### config.mk
export PLATFORM = ihp-sg13g2
export DESIGN_NAME = bp_update_scheduler_flat
export DESIGN_NICKNAME = d
export VERILOG_FILES = /design/src/rtl/bp_update_scheduler_pkg.sv /design/src/rtl/bp_update_scheduler_if.sv /design/src/rtl/bp_update_scheduler_fifo.sv /design/src/rtl/bp_update_scheduler.sv /design/src/flat_wrapper.sv
export SDC_FILE = /design/constraint.sdc
export NUM_CORES = 1
export LEC_CHECK = 0
export BUFFER_PORTS_ARGS = -buffer_cell sg13g2_buf_4
export CAP_MARGIN = 10
export CORE_ASPECT_RATIO = 1.25
export CORE_MARGIN = 20
export CORE_UTILIZATION = 58
export DETAILED_ROUTE_END_ITERATION = 12
export MAX_ROUTING_LAYER = Metal4
export PLACE_DENSITY = 0.88
export SYNTH_ARGS = -nofsm -noshare
export SYNTH_HDL_FRONTEND = slang
export SYNTH_HIERARCHICAL = 1
export SYNTH_SLANG_ARGS = --single-unit
### constraint.sdc
create_clock -name clk -period 3.3 [get_ports clk]
set_input_delay 0.66 -clock clk [delete_from_list [all_inputs] [get_ports clk]]
set_output_delay 0.66 -clock clk [all_outputs]
set_load 0.02 [all_outputs]
### src/rtl/bp_update_scheduler_pkg.sv
// Shared constants for the branch predictor update scheduler: write opcodes,
// default table geometry and the sweep initialisation value.
package bp_update_scheduler_pkg;

  typedef logic [1:0] bp_op_t;

  localparam bp_op_t     BP_OP_SET     = 2'd0;
  localparam bp_op_t     BP_OP_INC     = 2'd1;
  localparam bp_op_t     BP_OP_DEC     = 2'd2;

  localparam int         BP_IDX_W      = 5;
  localparam logic [1:0] BP_INIT_VAL   = 2'b10;
  localparam int         BP_FIFO_DEPTH = 4;
  localparam int         RAM_ADR_W     = 32;

endpackage

### src/rtl/bp_update_scheduler_if.sv
// Bus between ROB commit / Ins-Fetch / predictor (master side) and the update
// scheduler (slave side).
interface bp_update_scheduler_if
  import bp_update_scheduler_pkg::*;
#(
  parameter int IDX_W = BP_IDX_W
);
  logic                 c0_en_i;
  logic [RAM_ADR_W-1:0] c0_pc_i;
  logic                 c0_abr_i;
  logic                 c1_en_i;
  logic [RAM_ADR_W-1:0] c1_pc_i;
  logic                 c1_abr_i;
  logic                 clr_i;
  logic                 stall_o;
  logic                 bp_busy_o;
  logic                 bp_we_o;
  logic [IDX_W-1:0]     bp_idx_o;
  bp_op_t               bp_op_o;
  logic [1:0]           bp_val_o;

  modport master (
    output c0_en_i, c0_pc_i, c0_abr_i, c1_en_i, c1_pc_i, c1_abr_i, clr_i,
    input  stall_o, bp_busy_o, bp_we_o, bp_idx_o, bp_op_o, bp_val_o
  );

  modport slave (
    input  c0_en_i, c0_pc_i, c0_abr_i, c1_en_i, c1_pc_i, c1_abr_i, clr_i,
    output stall_o, bp_busy_o, bp_we_o, bp_idx_o, bp_op_o, bp_val_o
  );
endinterface

### src/rtl/bp_update_scheduler_fifo.sv
// bp_upd_fifo: in-order dual-push / single-pop queue with occupancy count and flush.
// Per-cycle drop reporting exists only when BP_SCHED_STAT_EN is defined.
module bp_upd_fifo #(
  parameter  int W     = 6,
  parameter  int DEPTH = 4,
  localparam int PTR_W = $clog2(DEPTH),
  localparam int CNT_W = PTR_W + 1
) (
  input  logic             clk,
  input  logic             rst,
  input  logic             flush,
  input  logic             push0,
  input  logic [W-1:0]     d0,
  input  logic             push1,
  input  logic [W-1:0]     d1,
  input  logic             pop,
  output logic [W-1:0]     head,
  output logic             empty,
  output logic [CNT_W-1:0] count
`ifdef BP_SCHED_STAT_EN
  ,
  output logic [CNT_W-1:0] drop_num
`endif
);
  logic [W-1:0]     mem [DEPTH];
  logic [PTR_W-1:0] wr_ptr;
  logic [PTR_W-1:0] rd_ptr;
  logic [CNT_W-1:0] free;
  logic             acc0;
  logic             acc1;
  logic             do_pop;

  assign free   = CNT_W'(DEPTH) - count;
  assign empty  = (count == '0);
  assign head   = mem[rd_ptr];
  assign do_pop = pop && !empty && !flush;

  // Capacity is judged before this cycle's pop, so c1 is the first to go.
  always_comb begin
    // NOTE: defaults first so every path assigns both flags and no latch is inferred.
    acc0 = 1'b0;
    acc1 = 1'b0;
    if (!flush) begin
      acc0 = push0 && (free != '0);
      acc1 = push1 && (free > CNT_W'(acc0));
    end
  end

  // NOTE: storage is not reset; a slot is only read after count marks it valid.
  always_ff @(posedge clk) begin
    if (acc0) mem[wr_ptr] <= d0;
    if (acc1) mem[wr_ptr + PTR_W'(acc0)] <= d1;
  end

  always_ff @(posedge clk) begin
    if (!rst || flush) begin
      wr_ptr <= '0;
      rd_ptr <= '0;
      count  <= '0;
    end else begin
      wr_ptr <= wr_ptr + PTR_W'(acc0) + PTR_W'(acc1);
      rd_ptr <= rd_ptr + PTR_W'(do_pop);
      count  <= count + CNT_W'(acc0) + CNT_W'(acc1) - CNT_W'(do_pop);
    end
  end

`ifdef BP_SCHED_STAT_EN
  assign drop_num = flush ? count : CNT_W'(push0 && !acc0) + CNT_W'(push1 && !acc1);
`endif

endmodule

### src/rtl/bp_update_scheduler.sv
// Sequences all predictor table writes: an init sweep of INIT_VAL, then queued
// commit feedback as INC/DEC. Define BP_SCHED_STAT_EN to add stat_upd_o/stat_drop_o.
module bp_update_scheduler
  import bp_update_scheduler_pkg::*;
#(
  parameter int         IDX_W      = BP_IDX_W,
  parameter int         FIFO_DEPTH = BP_FIFO_DEPTH,
  parameter logic [1:0] INIT_VAL   = BP_INIT_VAL
) (
  input  logic clk,
  input  logic rst,
  input  logic en,
  bp_update_scheduler_if.slave bus
`ifdef BP_SCHED_STAT_EN
  ,
  output logic [31:0] stat_upd_o,
  output logic [31:0] stat_drop_o
`endif
);
  localparam int         ENT_W   = IDX_W + 1;
  localparam int         CNT_W   = $clog2(FIFO_DEPTH) + 1;
  localparam logic [0:0] ST_INIT = 1'b0;
  localparam logic [0:0] ST_RUN  = 1'b1;

  logic [0:0]       state;
  logic [IDX_W-1:0] sweep_idx;
  logic             we_q;
  logic [IDX_W-1:0] idx_q;
  bp_op_t           op_q;
  logic [1:0]       val_q;

  logic             run_en;
  logic             flush;
  logic             push0;
  logic             push1;
  logic             pop;
  logic             fifo_empty;
  logic [ENT_W-1:0] fifo_head;
  logic [CNT_W-1:0] fifo_count;
  logic             unused_pc_bits;

  // Feedback is only accepted in RUN; a clear request discards it.
  assign run_en = en && (state == ST_RUN);
  assign flush  = run_en && bus.clr_i;
  assign push0  = run_en && !bus.clr_i && bus.c0_en_i;
  assign push1  = run_en && !bus.clr_i && bus.c1_en_i;
  assign pop    = run_en && !bus.clr_i && !fifo_empty;

  assign unused_pc_bits = ^{bus.c0_pc_i[RAM_ADR_W-1:IDX_W+2], bus.c0_pc_i[1:0],
                            bus.c1_pc_i[RAM_ADR_W-1:IDX_W+2], bus.c1_pc_i[1:0]};

`ifdef BP_SCHED_STAT_EN
  logic [CNT_W-1:0] drop_num;
`endif

  bp_upd_fifo #(
    .W     (ENT_W),
    .DEPTH (FIFO_DEPTH)
  ) u_fifo (
    .clk      (clk),
    .rst      (rst),
    .flush    (flush),
    .push0    (push0),
    .d0       ({bus.c0_pc_i[IDX_W+1:2], bus.c0_abr_i}),
    .push1    (push1),
    .d1       ({bus.c1_pc_i[IDX_W+1:2], bus.c1_abr_i}),
    .pop      (pop),
    .head     (fifo_head),
    .empty    (fifo_empty),
    .count    (fifo_count)
`ifdef BP_SCHED_STAT_EN
    ,
    .drop_num (drop_num)
`endif
  );

  always_ff @(posedge clk) begin
    if (!rst) begin
      state     <= ST_INIT;
      sweep_idx <= '0;
      we_q      <= 1'b0;
      idx_q     <= '0;
      op_q      <= BP_OP_SET;
      val_q     <= '0;
    end else begin
      we_q <= 1'b0;
      if (en) begin
        if (state == ST_INIT) begin
          if (bus.clr_i) begin
            sweep_idx <= '0;
          end else begin
            we_q      <= 1'b1;
            idx_q     <= sweep_idx;
            op_q      <= BP_OP_SET;
            val_q     <= INIT_VAL;
            sweep_idx <= sweep_idx + IDX_W'(1);
            if (&sweep_idx) state <= ST_RUN;
          end
        end else if (bus.clr_i) begin
          state     <= ST_INIT;
          sweep_idx <= '0;
        end else if (!fifo_empty) begin
          we_q  <= 1'b1;
          idx_q <= fifo_head[ENT_W-1:1];
          op_q  <= fifo_head[0] ? BP_OP_INC : BP_OP_DEC;
          val_q <= '0;
        end
      end
    end
  end

  // Busy also covers the cycle the last sweep write is on the bus.
  assign bus.bp_busy_o = (state == ST_INIT) || (we_q && (op_q == BP_OP_SET));
  assign bus.stall_o   = (state == ST_INIT) ||
                         ((CNT_W'(FIFO_DEPTH) - fifo_count) < CNT_W'(2));
  assign bus.bp_we_o   = we_q;
  assign bus.bp_idx_o  = idx_q;
  assign bus.bp_op_o   = op_q;
  assign bus.bp_val_o  = val_q;

`ifdef BP_SCHED_STAT_EN
  always_ff @(posedge clk) begin
    if (!rst) begin
      stat_upd_o  <= '0;
      stat_drop_o <= '0;
    end else begin
      if (pop) stat_upd_o <= stat_upd_o + 32'd1;
      stat_drop_o <= stat_drop_o + 32'(drop_num);
    end
  end
`endif

endmodule

### src/flat_wrapper.sv
// flat-port wrapper written by rule: the top's interface ports become plain ports
module bp_update_scheduler_flat import bp_update_scheduler_pkg::*;
#(
  parameter int         IDX_W      = BP_IDX_W,
  parameter int         FIFO_DEPTH = BP_FIFO_DEPTH,
  parameter logic [1:0] INIT_VAL   = BP_INIT_VAL
)
  (clk, rst, en, bus_c0_en_i, bus_c0_pc_i, bus_c0_abr_i, bus_c1_en_i, bus_c1_pc_i, bus_c1_abr_i, bus_clr_i, bus_stall_o, bus_bp_busy_o, bus_bp_we_o, bus_bp_idx_o, bus_bp_op_o, bus_bp_val_o);
  bp_update_scheduler_if #(.IDX_W(IDX_W)) bus_i ();
  input  logic clk;
  input  logic rst;
  input  logic en;
  input wire logic [$bits(bus_i.c0_en_i)-1:0] bus_c0_en_i;
  input wire logic [$bits(bus_i.c0_pc_i)-1:0] bus_c0_pc_i;
  input wire logic [$bits(bus_i.c0_abr_i)-1:0] bus_c0_abr_i;
  input wire logic [$bits(bus_i.c1_en_i)-1:0] bus_c1_en_i;
  input wire logic [$bits(bus_i.c1_pc_i)-1:0] bus_c1_pc_i;
  input wire logic [$bits(bus_i.c1_abr_i)-1:0] bus_c1_abr_i;
  input wire logic [$bits(bus_i.clr_i)-1:0] bus_clr_i;
  output wire logic [$bits(bus_i.stall_o)-1:0] bus_stall_o;
  output wire logic [$bits(bus_i.bp_busy_o)-1:0] bus_bp_busy_o;
  output wire logic [$bits(bus_i.bp_we_o)-1:0] bus_bp_we_o;
  output wire logic [$bits(bus_i.bp_idx_o)-1:0] bus_bp_idx_o;
  output wire logic [$bits(bus_i.bp_op_o)-1:0] bus_bp_op_o;
  output wire logic [$bits(bus_i.bp_val_o)-1:0] bus_bp_val_o;
  assign bus_i.c0_en_i = bus_c0_en_i;
  assign bus_i.c0_pc_i = bus_c0_pc_i;
  assign bus_i.c0_abr_i = bus_c0_abr_i;
  assign bus_i.c1_en_i = bus_c1_en_i;
  assign bus_i.c1_pc_i = bus_c1_pc_i;
  assign bus_i.c1_abr_i = bus_c1_abr_i;
  assign bus_i.clr_i = bus_clr_i;
  assign bus_stall_o = bus_i.stall_o;
  assign bus_bp_busy_o = bus_i.bp_busy_o;
  assign bus_bp_we_o = bus_i.bp_we_o;
  assign bus_bp_idx_o = bus_i.bp_idx_o;
  assign bus_bp_op_o = bus_i.bp_op_o;
  assign bus_bp_val_o = bus_i.bp_val_o;
  bp_update_scheduler #(.IDX_W(IDX_W), .FIFO_DEPTH(FIFO_DEPTH), .INIT_VAL(INIT_VAL)) u_core (.clk(clk), .rst(rst), .en(en), .bus(bus_i));
endmodule
**Word level (Yosys, flattened, before mapping)**

Memories as Yosys holds them, arrays and structs flattened. A register that Yosys moved wholly into a read port is not among the register bits.
Index checks and enable logic that the tools add are counted.
Widths: inputs -> output; s select.

- Multiplexer cells: 30
- Multiply operators: 0
- Magnitude comparators: 2
- Eq/ne operators: 2
- Bitwise gates (word level): 2
- Reductions and logical operators: 25
- Add/subtract/negate cells: 8
- Shift operators: 0
- Divide/modulo/power cells: 0

Operator list:

| kind | count |
|---|---|
| $mux 5 | 7 |
| $mux 2 | 10 |
| $mux 1 | 13 |
| $logic_and 1x1->1 | 11 |
| $add 2x1->2 | 3 |
| $add 3x1->3 | 2 |
| $add 5x1->5 const B | 1 |
| $reduce_and 5->1 | 1 |
| $logic_not 1->1 | 4 |
| $ne 2x2->1 const B | 2 |
| $reduce_and 2->1 | 2 |
| $gt 3x1->1 | 1 |
| $logic_not 3->1 | 1 |
| $logic_or 1x1->1 | 3 |
| $lt 3x2->1 const B | 1 |
| $reduce_and 3->1 | 1 |
| $reduce_bool 3->1 | 1 |
| $sub 3x1->3 | 1 |
| $sub 3x3->3 const A | 1 |
| $logic_not 2->1 | 1 |
| $not 1->1 | 2 |

- Input bits: 72
- Memories: 1
- Memory bits (read-only): 0
- Output and inout bits: 12
- Logic and storage cells: 79
- Register bits after elaboration: 23
- Memory bits (writable): 24
- Latch bits: 0

Memories:

| name | depth | bits a word | rd ports | clocked after Yosys merged registers in | wr ports | line | text |
|---|---|---|---|---|---|---|---|
| u_core.u_fifo.mem | 4 | 6 | 1 | 1 | 2 | bp_update_scheduler_fifo.sv:25 | `logic [W-1:0] mem [DEPTH];` |

**Logic depth before layout (Yosys ltp)**

Gate-level depths: netlist (run 1).

- Word-level depth: 9
- Gate-level depth with buffers: 11
- Depth with buffers taken out: 9

**By module**

The synthesis (run 1) kept the hierarchy.

Modules (own cells, without submodules):

| module | area each (µm²) | times used | seq. area each (µm²) | cells each |
|---|---|---|---|---|
| bp_upd_fifo | 3239.6 | 1 | 1518.7 | 193 |
| bp_update_scheduler | 1670.9 | 1 | 734.8 | 107 |

**Worst setup path before layout (run 1)**

Ideal clock, no wire load.

- Path kind: input -> register
- From: input port en
- To: memory u_core.u_fifo.mem[0][0]
- Library setup time: 0.122 ns
- Setup slack: 1.394 ns
- Path buffers: 2
- Arrival time: 1.784 ns
- Stages on the path: 10
- Required time: 3.178 ns
- Cells stage by stage: inv_1 nor2_2 and3_1 nand2b_1 a21o_1 buf_2 nor3_1 or2_1 buf_4 o21ai_1

RTL lines:

| element | line | text |
|---|---|---|
| from (decl) | flat_wrapper.sv:12 | `input logic en;` |
| to (decl) | bp_update_scheduler_fifo.sv:25 |  |

==> metrics.md, run 1 <==
| Metric | Value |
|---|---|
| Run status | `completed` |
| Overflow left after global routing | `0` |
| Post-synthesis xor/xnor area fraction | `2.36%` |
| Via count of the first global-routing pass | `2236` |
| Highest fanout seen on the critical path | `8` |
| Largest net degree at the start of global routing | `9` |
| RSZ-0062 raised after global routing | `no` |
| Number of sinks handled by clock tree synthesis | `46` |
| Total number of tap cells | `0` |
| Placed wire-length estimate | `6600 um` |
| Max-cap viol count | `0` |
| Width of the die | `roughly 120 um` |
| Number of gates given a new drive strength after cts | `0` |
| Transition at the pin with the smallest max-transition slack | `~0.48 ns` |
| Synthesized-area fraction occupied by ao, oa, aoi and oai cells | `roughly 16%` |
| Clock H-tree levels | `3` |
| Via-per-instance ratio | `approximately 6` |
| Row Count | `26` |
| Residual DRC | `0` |
| Instance count after placement with tap cells included | `~360` |
| Leading cell types by total area after synthesis | `sg13g2_dfrbpq_1 46%, sg13g2_a22oi_1 6.0%, sg13g2_mux4_1 4.7%, sg13g2_o21ai_1 4.4%, sg13g2_nand2_1 4.0%` |
| Pins over their fanout limit | `0` |
| Worst Setup Start Kind | `input pin` |
| Share of synthesized cell area in and, or, nand and nor gates | `23.3%` |
| Core outline area | `roughly 8100 um2` |
| Root buffer cell | `sg13g2_buf_4` |
| Final count of negative-setup-slack endpoints | `0` |
| Antenna diodes | `0` |
| Setup TNS | `0 ns` |
| Net total in the final layout | `446` |
| Hold Path Class | `flip-flop to flip-flop` |
| Register bit total from synthesis | `between 40 and 50` |
| Number of slew-limit violations in the final report | `0` |
| Critical path class | `input pin to flip-flop` |
| Overall die height | `between 100 and 150 um` |
| Multiplexer share of the synthesized area | `approximately 4.7%` |
| Via total after detailed routing | `2300` |
| Proportion of layout cells with a drive suffix above 1 | `roughly 16%` |
| Non-filler instance count after layout | `approximately 370` |
| Count of synthesis-stage warnings from yosys | `5` |
| Top-Level Pins | `84` |
| Pre-CTS setup slack | `approximately 0.9 ns` |
| Lkg Pwr | `181 nW` |
| Avg Cell Area, Syn | `16.4 um2` |
| Gate count after technology mapping | `300` |
| Shortest period the worst path allows | `between 2 and 2.5 ns` |
| Max-slew headroom | `80.7%` |
| Endpoint kind of the worst setup timing path | `flip-flop` |
| Clock latency of the later-clocked register in the worst-skew pair | `0.23 ns` |
| Post-Synthesis Cell Area | `between 4000 and 5000 um2` |
| Clock tree from TritonCTS | `built` |
| Area growth from synthesis to layout | `14.1%` |
| Post-DRT Antenna Nets | `0` |
| Worst stage delay on the critical path | `approximately 0.34 ns` |
| Post-layout worst setup margin | `~1.1 ns` |
| Antenna violations before repair | `0` |
| Largest clock skew in the final design | `roughly 0.004 ns` |
| Hold_buf cts | `0` |
| Most area-hungry cell type in the Yosys netlist | `sg13g2_dfrbpq_1` |
| Overall routing resource usage | `about 9.6%` |
| Highest Clock Rate | `~450 MHz` |
| Clock buffer count from CTS | `9` |
| Number of search-and-repair iterations in the first detailed-routing pass | `4` |
| Fill count | `between 300 and 400` |
| Number of hold violations in the final report | `0` |
| Overall die area | `between 15000 and 20000 um2` |
| Fraction of the yosys area taken by sequential cells | `45.9%` |
| Largest voltage drop on the vdd net | `0.00157 V` |
| Final worst-path cycle share | `between 60% and 70%` |
| First-pass GRT wire length | `13400 um` |
| Number of port buffers | `28` |
| First-iteration detailed-routing DRC count | `~110` |
| Initial core utilization | `between 60% and 70%` |
| Buffer depth of the longest clock path | `2` |
| Global placement routability congestion | `about 0.63` |
| Post-CTS setup buffers | `0` |
| Dominant combinational cell family by area after synthesis | `simple AND/OR/NAND/NOR gates` |
| Power per standard cell area | `roughly 180 nW/um2` |
| Average routed wire per standard cell | `between 20 and 25 um` |
| Top library cells by usage in the layout, fill and taps aside | `46 x sg13g2_dfrbpq_1, 46 x sg13g2_tiehi, 37 x sg13g2_buf_4, 27 x sg13g2_nand2_1, 27 x sg13g2_a22oi_1` |
| Crit path max-delay cell type | `sg13g2_nand3_1` |
| Yosys top cell area share | `45.9%` |
| Chain of cells forming the critical path | `buf_4 -> inv_1 -> nor2_2 -> and3_1 -> nand2b_1 -> a21oi_1 -> nand3_1 -> a21oi_2 -> or2_1 -> o21ai_1` |
| Worst Path Required | `between 3 and 4 ns` |
| Worst path arrival time | `~2.3 ns` |
| Worst-path clk slew | `about 0.040 ns` |
| Total wirelength of the detailed-routed design | `approximately 8500 um` |
| Library cells used by synthesis | `37` |
registers in the layout, indices dropped and copies added, names as in the netlist:
signal                count
u_core/bus.bp_idx_o       5
u_core/bus.bp_op_o        2
u_core/bus.bp_val_o       1
u_core/bus.bp_we_o        1
u_core/state              1
u_core/sweep_idx          5
u_core/u_fifo/count       3
u_core/u_fifo/mem        24
u_core/u_fifo/rd_ptr      2
u_core/u_fifo/wr_ptr      2
synth_stat cells:
cell type,number
sg13g2_and3_1,3
sg13g2_a21oi_1,15
sg13g2_nand4_1,6
sg13g2_nor4_1,1
sg13g2_nor2b_2,1
sg13g2_nand2b_1,6
sg13g2_buf_16,1
sg13g2_or2_1,2
sg13g2_nand2_1,27
sg13g2_nor3_1,7
sg13g2_inv_2,1
sg13g2_a21o_1,4
sg13g2_buf_4,2
sg13g2_a221oi_1,2
sg13g2_tiehi,2
sg13g2_o21ai_1,24
sg13g2_inv_1,24
sg13g2_buf_1,6
sg13g2_nand3_1,15
sg13g2_tielo,1
sg13g2_nor2_2,7
sg13g2_xor2_1,1
sg13g2_or2_2,1
sg13g2_nor2_1,13
sg13g2_a22oi_1,27
sg13g2_dfrbpq_1,46
sg13g2_nor2b_1,4
sg13g2_buf_2,4
sg13g2_or3_2,2
sg13g2_a21oi_2,4
sg13g2_nand2b_2,1
sg13g2_nor3_2,7
sg13g2_xnor2_1,7
sg13g2_and2_1,12
sg13g2_nand3b_1,5
sg13g2_mux4_1,6
sg13g2_buf_8,3
kinds of logic after synthesis:
logic type,Yosys count
other,3
and+or+nand+nor,120
muxes,6
DFF,46
buffers and inverters,41
AOI/OAI and AO/OA,76
xor gates and xnor gates,8
cell type report:
type	instances	area [um2]	area share, %
clock buffer	9	131	2.33
clock inverter	2	10.9	0.194
inverter	25	138	2.46
multi-input combinational	210	2270	40.6
sequential	46	2250	40.2
tie	47	341	6.09
timing repair buffer	35	457	8.16
power by group:
part / total [mW] / switching [mW] / internal [mW]
clock network: 0.224 / 0.122 / 0.102
registers: 0.752 / 0.00483 / 0.747
logic: 0.0586 / 0.0311 / 0.0275
per-stage QoR:
step / hold slack, ns / util [%] / cell area (um2) / power, mW
floorplan: 0.266 / - / 5230 / 0.793
global placement: 0.276 / 67.7 / 5460 / 0.818
detailed placement: 0.278 / 67.7 / 5460 / 0.819
CTS: 0.291 / 69.5 / 5600 / 1.04
global route: 0.307 / 69.5 / 5600 / 1.07
finish: 0.293 / 69.5 / 5600 / 1.03
worst max-delay path, delay by kind of cell:
kind	cells	cell delay [ns]
simple gates	5	1.02
compound gates	3	0.48
buf+inv	2	0.15
metal layers:
metal / global-route usage, % / wire (um)
Metal5: - / 0
Metal3: 9.94 / 3460
Metal2: 18.9 / 4460
Metal4: 0 / 542
worst paths after layout:
path,start,end,slack [ns],cells after the start
hold / removal,u_core/u_fifo/mem[1][5]$_DFFE_PP_,u_core/u_fifo/mem[1][5]$_DFFE_PP_,0.29,2
setup reg to reg,u_core/state$_SDFFE_PN0P_,u_core/u_fifo/mem[0][4]$_DFFE_PP_,1.56,7
hold reg to reg,u_core/u_fifo/mem[1][5]$_DFFE_PP_,u_core/u_fifo/mem[1][5]$_DFFE_PP_,0.29,2
setup / recovery,en,u_core/u_fifo/mem[0][4]$_DFFE_PP_,1.09,10
Power figures use the tool's default switching activity.
==> run 2: changes to the inputs <==
--- a/config.mk
+++ b/config.mk
@@ -9,10 +9,10 @@
 export CAP_MARGIN = 10
 export CORE_ASPECT_RATIO = 1.25
 export CORE_MARGIN = 20
-export CORE_UTILIZATION = 58
+export CORE_UTILIZATION = 53
 export DETAILED_ROUTE_END_ITERATION = 12
 export MAX_ROUTING_LAYER = Metal4
-export PLACE_DENSITY = 0.88
+export PLACE_DENSITY = 0.81
 export SYNTH_ARGS = -nofsm -noshare
 export SYNTH_HDL_FRONTEND = slang
 export SYNTH_HIERARCHICAL = 1
==> constraint.sdc (replaced) <==
create_clock -name clk -period 2.2 [get_ports clk]
set_input_delay 0.44 -clock clk [delete_from_list [all_inputs] [get_ports clk]]
set_output_delay 0.44 -clock clk [all_outputs]
set_load 0.02 [all_outputs]
==> metrics.md, run 2 (synthesis gave the netlist of run 1 again) <==
| Metric | Value |
|---|---|
| Run status | `completed (unchanged)` |
| Via count of the first global-routing pass | `2257 (was 2236)` |
| Comb pwr share | `5.7% (about the same)` |
| Top-Level Pins | `84 (unchanged)` |
| Placed wire-length estimate | `6490 um (was 6600 um)` |
| Max-cap viol count | `0 (unchanged)` |
| Largest register FFs | `24 (unchanged)` |
| Overall die height | `148 um (was 143 um)` |
| First-pass GRT wire length | `13600 um (was 13400 um)` |
| Width of the die | `126 um (was 122 um)` |
| Combined area of the multi-input logic cells | `2270 um2 (unchanged)` |
| Clock H-tree levels | `3 (unchanged)` |
| Sequential power share | `72.6% (was 72.7%)` |
| Post-DRT Antenna Nets | `0 (unchanged)` |
| Global placement routability congestion | `0.613 (was 0.633)` |
| Overall die area | `18600 um2 (was 17500 um2)` |
| Detailed-routed wire length on Metal4 | `327 um (was 542 um)` |
| Largest net degree at the start of global routing | `9 (unchanged)` |
| First-iteration detailed-routing DRC count | `162 (was 108)` |
| Number of port buffers | `28 (unchanged)` |
| Transition at the pin with the smallest max-transition slack | `0.367 ns (was 0.483 ns)` |
| Worst Path Required | `2.30 ns (was 3.41 ns)` |
| Power share of the clock group | `21.7% (was 21.6%)` |
| Initial core utilization | `56.0% (was 60.9%)` |
| Number of hold violations in the final report | `0 (unchanged)` |
| Residual DRC | `0 (unchanged)` |
| Largest clock skew in the final design | `0.00371 ns (was 0.00399 ns)` |
| Final worst-path cycle share | `between 70% and 80%` |
| Max-slew headroom | `85.4% (was 80.7%)` |
| Overall power after layout | `1.55 mW (was 1.03 mW)` |
| Average routed wire per standard cell | `22.4 um (was 22.6 um)` |
| Worst path arrival time | `1.79 ns (was 2.32 ns)` |
| Shortest period the worst path allows | `1.69 ns` |
| Buffer depth of the longest clock path | `2 (unchanged)` |
| Number of gates given a new drive strength after cts | `0 (unchanged)` |
| Number of search-and-repair iterations in the first detailed-routing pass | `4 (unchanged)` |
| Worst-path clk slew | `0.05 ns (was 0.04 ns)` |
| RSZ-0062 raised after global routing | `no (unchanged)` |
| Largest voltage drop on the vdd net | `0.00192 V (was 0.00157 V)` |
| Post-CTS setup buffers | `0 (unchanged)` |
| Pins over their fanout limit | `0 (unchanged)` |
| Total number of tap cells | `0 (unchanged)` |
| Highest fanout seen on the critical path | `8 (unchanged)` |
| Critical path class | `input pin to flip-flop (unchanged)` |
| Core outline area | `8770 um2 (was 8070 um2)` |
| Power per standard cell area | `274 nW/um2 (was 185 nW/um2)` |
| Via-per-instance ratio | `5.98 (was 6.15)` |
| Net total in the final layout | `454 (was 446)` |
| Antenna diodes | `0 (unchanged)` |
| Clock latency of the later-clocked register in the worst-skew pair | `0.23 ns (about the same)` |
| Overflow left after global routing | `0 (unchanged)` |
| Register area | `2250 um2 (unchanged)` |
| Number of slew-limit violations in the final report | `0 (unchanged)` |
| DRT Metal2 WL | `4600 um (was 4460 um)` |
| Setup TNS | `0 ns (unchanged)` |
| Share of total power consumed by net switching | `15.3% (was 15.2%)` |
| Routed length on Metal3 | `3610 um (was 3460 um)` |
| Root buffer cell | `sg13g2_buf_4 (unchanged)` |
| Internal power | `1.32 mW (was 0.877 mW)` |
| Endpoint kind of the worst setup timing path | `flip-flop (unchanged)` |
| Via total after detailed routing | `2285 (was 2300)` |
| Clock buffer count from CTS | `9 (unchanged)` |
| Switching power total | `0.238 mW (was 0.158 mW)` |
| Hold Path Class | `flip-flop to flip-flop (unchanged)` |
| Hold_buf cts | `0 (unchanged)` |
| Area growth from synthesis to layout | `15.3% (was 14.1%)` |
| Crit path max-delay cell type | `sg13g2_or2_1 (was sg13g2_nand3_1)` |
| Proportion of layout cells with a drive suffix above 1 | `16.0% (was 16.3%)` |
| Fill count | `465 (was 395)` |
| Clock tree from TritonCTS | `built (unchanged)` |
| Lkg Pwr | `217 nW (was 181 nW)` |
| Most frequent cell on the critical path | `sg13g2_a21o_1` |
| Register containing the most flip-flops in the final layout | `u_core/u_fifo/mem (unchanged)` |
| Overall routing resource usage | `9.17% (was 9.64%)` |
| Total wirelength of the detailed-routed design | `8540 um (was 8460 um)` |
| Final count of negative-setup-slack endpoints | `0 (unchanged)` |
| Worst Setup Start Kind | `input pin (unchanged)` |
| Number of sinks handled by clock tree synthesis | `46 (unchanged)` |
| Chain of cells forming the critical path | `buf_4 -> inv_1 -> nor2_2 -> and3_1 -> nor2b_1 -> a21o_1 -> a21o_1 -> a21oi_2 -> or2_1 -> o21ai_1 (was buf_4 -> inv_1 -> nor2_2 -> and3_1 -> nand2b_1 -> a21oi_1 -> nand3_1 -> a21oi_2 -> or2_1 -> o21ai_1)` |
| Highest Clock Rate | `592 MHz` |
| Top library cells by usage in the layout, fill and taps aside | `46 x sg13g2_dfrbpq_1, 46 x sg13g2_tiehi, 37 x sg13g2_buf_4, 27 x sg13g2_nand2_1, 27 x sg13g2_a22oi_1 (unchanged)` |
| Row Count | `27 (was 26)` |
| Antenna violations before repair | `0 (unchanged)` |
| Worst stage delay on the critical path | `0.23 ns (was 0.34 ns)` |
-- run 2: changes by cell type in the layout (fill, tap and decap cells not counted), sizes merged --
cell | previous run | this run
buf | 44 | 52
-- run 2: worst max-delay path, delay by kind of cell --
family | cells | cell delay, ns
AOI/OAI and AO/OA | 4 | 0.56
and+or+nand+nor | 4 | 0.62
buffers and inverters | 2 | 0.16
-- run 2: path summary, 6_finish.rpt --
kind | startpoint | to | slack, ns | cells after the start
max | en | u_core/u_fifo/mem[2][0]$_DFFE_PP_ | 0.51 | 10
min | u_core/u_fifo/mem[1][2]$_DFFE_PP_ | u_core/u_fifo/mem[1][2]$_DFFE_PP_ | 0.29 | 2
max reg2reg | u_core/u_fifo/count[2]$_SDFF_PP0_ | u_core/u_fifo/count[1]$_SDFF_PP0_ | 0.57 | 8
min reg2reg | u_core/u_fifo/mem[1][2]$_DFFE_PP_ | u_core/u_fifo/mem[1][2]$_DFFE_PP_ | 0.29 | 2
-- run 2: through the flow --
step / worst slack, ns / hold slack, ns / instances / util, % / cell area, um2
detailed placement: 0.286 / 0.284 / 371 / 63.0 / 5520
floorplan: 0.514 / 0.266 / 344 / - / 5230
global placement: 0.314 / 0.278 / 371 / 63.0 / 5520
finish: 0.511 / 0.294 / 382 / 64.6 / 5660
CTS: 0.527 / 0.298 / 382 / 64.6 / 5660
global route: 0.372 / 0.313 / 382 / 64.6 / 5660
-- run 2: routing by layer --
| layer | vias up | GRT usage [%] | share of wire [%] |
|---|---|---|---|
| Metal1 | 1211 | - | - |
| Metal2 | 1009 | 17.5 | 54 |
| Metal4 | 0 | 0 | 3.8 |
| Metal5 | - | - | 0 |
| Metal3 | 65 | 9.77 | 42 |
-- run 2: power by group through the flow --
stage / Sequential, mW / Combinational, mW / Clock [mW]
2_1_floorplan: 1.14 / 0.0448 / 0
3_3_place_gp: 1.14 / 0.0856 / 0
3_5_place_dp: 1.14 / 0.0874 / 0
4_1_cts: 1.13 / 0.0879 / 0.348
5_1_grt: 1.13 / 0.0973 / 0.386
6_report: 1.13 / 0.0886 / 0.337
-- run 2: area by class of cell --
cell class	count	share of cell area [%]
timing repair buffer	43	9.10
sequential	46	39.8
clock buffer	9	2.31
tie	47	6.02
multi-input combinational	210	40.1
inverter	25	2.44
clock inverter	2	0.192
==> run 3: changes to the inputs <==
==> constraint.sdc (replaced) <==
create_clock -name clk -period 1.73 [get_ports clk]
set_input_delay 0.346 -clock clk [delete_from_list [all_inputs] [get_ports clk]]
set_output_delay 0.346 -clock clk [all_outputs]
set_load 0.02 [all_outputs]
==> metrics.md, run 3 (synthesis gave the netlist of run 1 again) <==
| Metric | Value |
|---|---|
| Run status | `completed (unchanged)` |
| Width of the die | `126 um (unchanged)` |
| Proportion of layout cells with a drive suffix above 1 | `17.0% (was 16.0%)` |
| Worst Path Required | `1.83 ns (was 2.30 ns)` |
| Final worst-path cycle share | `between 90% and 100%` |
| Minimum setup slack among reg-to-reg paths | `0.14 ns (was 0.57 ns)` |
| Most heavily used metal layer in global routing | `Metal2 (unchanged)` |
| Chain of cells forming the critical path | `or3_2 -> inv_1 -> nor3_1 -> buf_1 -> inv_1 -> o21ai_1 -> or3_2 -> o21ai_1 -> xnor2_1 -> nor2b_1 (was buf_4 -> inv_1 -> nor2_2 -> and3_1 -> nor2b_1 -> a21o_1 -> a21o_1 -> a21oi_2 -> or2_1 -> o21ai_1)` |
| Number of sinks handled by clock tree synthesis | `46 (unchanged)` |
| Pins over their fanout limit | `0 (unchanged)` |
| Launch instance of the worst register-to-register path | `u_core/u_fifo/count[1]$_SDFF_PP0_ (was u_core/u_fifo/count[2]$_SDFF_PP0_)` |
| Metal2 global-route usage | `18.8% (was 17.5%)` |
| Clock tree from TritonCTS | `built (unchanged)` |
| Highest fanout seen on the critical path | `6 (was 8)` |
| Endpoint of the worst register-to-register path | `u_core/u_fifo/count[1]$_SDFF_PP0_ (unchanged)` |
| Post-DRT Antenna Nets | `0 (unchanged)` |
| Placed wire-length estimate | `7170 um (was 6490 um)` |
| Instance count along the most critical hold path | `2 (unchanged)` |
| Total wirelength of the detailed-routed design | `9150 um (was 8540 um)` |
| Row Count | `27 (unchanged)` |
| Worst path arrival time | `1.69 ns (was 1.79 ns)` |
| Clock H-tree levels | `3 (unchanged)` |
| Global-route track usage on Metal4 | `0% (unchanged)` |
| Lkg Pwr | `213 nW (was 217 nW)` |
| End of the critical path | `u_core/u_fifo/count[1]$_SDFF_PP0_ (was u_core/u_fifo/mem[2][0]$_DFFE_PP_)` |
| Core outline area | `8770 um2 (unchanged)` |
| Start point of the critical path | `u_core/u_fifo/count[1]$_SDFF_PP0_ (was en)` |
| Highest Clock Rate | `roughly 630 MHz` |
| Critical path class | `flip-flop to flip-flop (was input pin to flip-flop)` |
| Largest voltage drop on the vdd net | `0.00317 V (was 0.00192 V)` |
| First-pass GRT wire length | `14700 um (was 13600 um)` |
| Endpoint kind of the worst setup timing path | `flip-flop (unchanged)` |
| Crit path max-delay cell type | `sg13g2_dfrbpq_1 (was sg13g2_or2_1)` |
| Power per standard cell area | `342 nW/um2 (was 274 nW/um2)` |
| Top library cells by usage in the layout, fill and taps aside | `46 x sg13g2_dfrbpq_1, 46 x sg13g2_tiehi, 38 x sg13g2_buf_4, 27 x sg13g2_nand2_1, 27 x sg13g2_a22oi_1 (was 46 x sg13g2_dfrbpq_1, 46 x sg13g2_tiehi, 37 x sg13g2_buf_4, 27 x sg13g2_nand2_1, 27 x sg13g2_a22oi_1)` |
| Number of cell instances on the worst register-to-register path | `10 (was 8)` |
| Overall routing resource usage | `9.72% (was 9.17%)` |
| Number of slew-limit violations in the final report | `0 (unchanged)` |
| Non-filler instance count after layout | `393 (was 382)` |
| Clock latency of the later-clocked register in the worst-skew pair | `0.23 ns (about the same)` |
| Transition at the pin with the smallest max-transition slack | `0.371 ns (was 0.367 ns)` |
| Overall die height | `148 um (unchanged)` |
| Clock buffer count from CTS | `9 (unchanged)` |
| Area growth from synthesis to layout | `17.5% (was 15.3%)` |
| Instance count after placement with tap cells included | `381 (was 371)` |
| Via-per-instance ratio | `6.05 (was 5.98)` |
| Largest register FFs | `24 (unchanged)` |
| Largest net degree at the start of global routing | `9 (unchanged)` |
| Combined area of the multi-input logic cells | `2270 um2 (unchanged)` |
| Worst stage delay on the critical path | `0.24 ns (was 0.23 ns)` |
| RSZ-0062 raised after global routing | `no (unchanged)` |
| Via count of the first global-routing pass | `2364 (was 2257)` |
| Number of hold violations in the final report | `0 (unchanged)` |
| Worst Setup Start Kind | `flip-flop (was input pin)` |
| Residual DRC | `0 (unchanged)` |
| First-iteration detailed-routing DRC count | `109 (was 162)` |
| Initial core utilization | `56.0% (unchanged)` |
| Hold_buf cts | `0 (unchanged)` |
| Largest clock skew in the final design | `0.00461 ns (was 0.00371 ns)` |
| Total number of tap cells | `0 (unchanged)` |
| Number of search-and-repair iterations in the first detailed-routing pass | `4 (unchanged)` |
| Fill count | `459 (was 465)` |
| Levels on crit path | `10 (unchanged)` |
| Average routed wire per standard cell | `23.3 um (was 22.4 um)` |
| Register area | `2250 um2 (unchanged)` |
| Max-cap viol count | `0 (unchanged)` |
| Post-layout worst setup margin | `0.139 ns (was 0.511 ns)` |
| Global placement routability congestion | `0.614 (was 0.613)` |
| Register containing the most flip-flops in the final layout | `u_core/u_fifo/mem (unchanged)` |
| Top Family by Delay on Critical Path | `simple AND/OR/NAND/NOR gates (unchanged)` |
| Number of port buffers | `28 (unchanged)` |
| Antenna violations before repair | `0 (unchanged)` |
| Pre-CTS setup slack | `-0.0980 ns (was 0.286 ns)` |
| Hold Path Class | `flip-flop to flip-flop (unchanged)` |
| Global-route track usage on Metal3 | `10.2% (was 9.77%)` |
| Worst-path clk slew | `0.05 ns (about the same)` |
| Antenna diodes | `0 (unchanged)` |
| Buffer depth of the longest clock path | `2 (unchanged)` |
| Overall die area | `18600 um2 (unchanged)` |
| Shortest period the worst path allows | `approximately 1.6 ns` |
| Overflow left after global routing | `0 (unchanged)` |
| Root buffer cell | `sg13g2_buf_4 (unchanged)` |
| Net total in the final layout | `465 (was 454)` |
| Max-slew headroom | `85.2% (was 85.4%)` |
| Final count of negative-setup-slack endpoints | `0 (unchanged)` |
| Via total after detailed routing | `2379 (was 2285)` |
| Worst Path Buf+Inv | `3 (was 2)` |
| Top-Level Pins | `84 (unchanged)` |
run 3: cell types whose count changed in the layout (fill, tap and decap cells not counted), sizes merged:
cell	before	now
buf	52	63
run 3: through the flow:
| stage | TNS [ns] | power [mW] | instance area [um2] | utilization [%] | hold WS, ns |
|---|---|---|---|---|---|
| 2_1_floorplan | 0 | 1.51 | 5230 | - | 0.266 |
| 3_5_place_dp | -0.539 | 1.57 | 5620 | 64.1 | 0.280 |
| 4_1_cts | 0 | 1.99 | 5760 | 65.7 | 0.287 |
| 6_report | 0 | 1.98 | 5770 | 65.8 | 0.293 |
| 5_1_grt | 0 | 2.04 | 5770 | 65.8 | 0.285 |
| 3_3_place_gp | -0.446 | 1.56 | 5620 | 64.1 | 0.277 |
run 3: what timing repair did:
action | CTS | global route
resized for setup | 0 | 0
hold endpoints to repair | 0 | 0
endpoints found under the setup margin | 0 | 2
setup buffers | 0 | 1
run 3: layout make-up:
type / instances / area share, %
multi-input combinational: 210 / 39.4
clock inverter: 2 / 0.189
tie: 47 / 5.91
inverter: 25 / 2.39
sequential: 46 / 39.0
timing repair buffer: 54 / 10.8
clock buffer: 9 / 2.26
run 3: how the worst min path moves through the flow:
stage	to	from	slack [ns]
2_1_floorplan	u_core/u_fifo/mem[1][0]$_DFFE_PP_	u_core/u_fifo/mem[1][0]$_DFFE_PP_	0.27
3_3_place_gp	u_core/u_fifo/mem[1][3]$_DFFE_PP_	u_core/u_fifo/mem[1][3]$_DFFE_PP_	0.28
3_5_place_dp	u_core/u_fifo/mem[1][3]$_DFFE_PP_	u_core/u_fifo/mem[1][3]$_DFFE_PP_	0.28
4_1_cts	u_core/bus.bp_we_o$_SDFF_PN0_	rst	0.29
5_1_grt	u_core/bus.bp_we_o$_SDFF_PN0_	rst	0.28
6_report	u_core/u_fifo/mem[1][3]$_DFFE_PP_	u_core/u_fifo/mem[1][3]$_DFFE_PP_	0.29
run 3: report_power, final:
part	internal [mW]	switching (mW)
registers	1.43	0.00883
logic	0.0537	0.0612
clock network	0.195	0.231
total	1.67	0.301
run 3: per-layer routing:
metal / routed length, um / vias up
Metal3: 3750 / 81
Metal2: 4990 / 1066
Metal4: 407 / 0
Metal5: 0 / -
Metal1: - / 1232
run 3: worst register-to-register path: stages (launching register included):
cell and delay, ns:
sg13g2_dfrbpq_1 0.24, sg13g2_or3_2 0.21, sg13g2_inv_1 0.06, sg13g2_nor3_1 0.07, sg13g2_buf_1 0.08, sg13g2_inv_1 0.05
sg13g2_o21ai_1 0.08, sg13g2_or3_2 0.20, sg13g2_o21ai_1 0.23, sg13g2_xnor2_1 0.15, sg13g2_nor2b_1 0.10
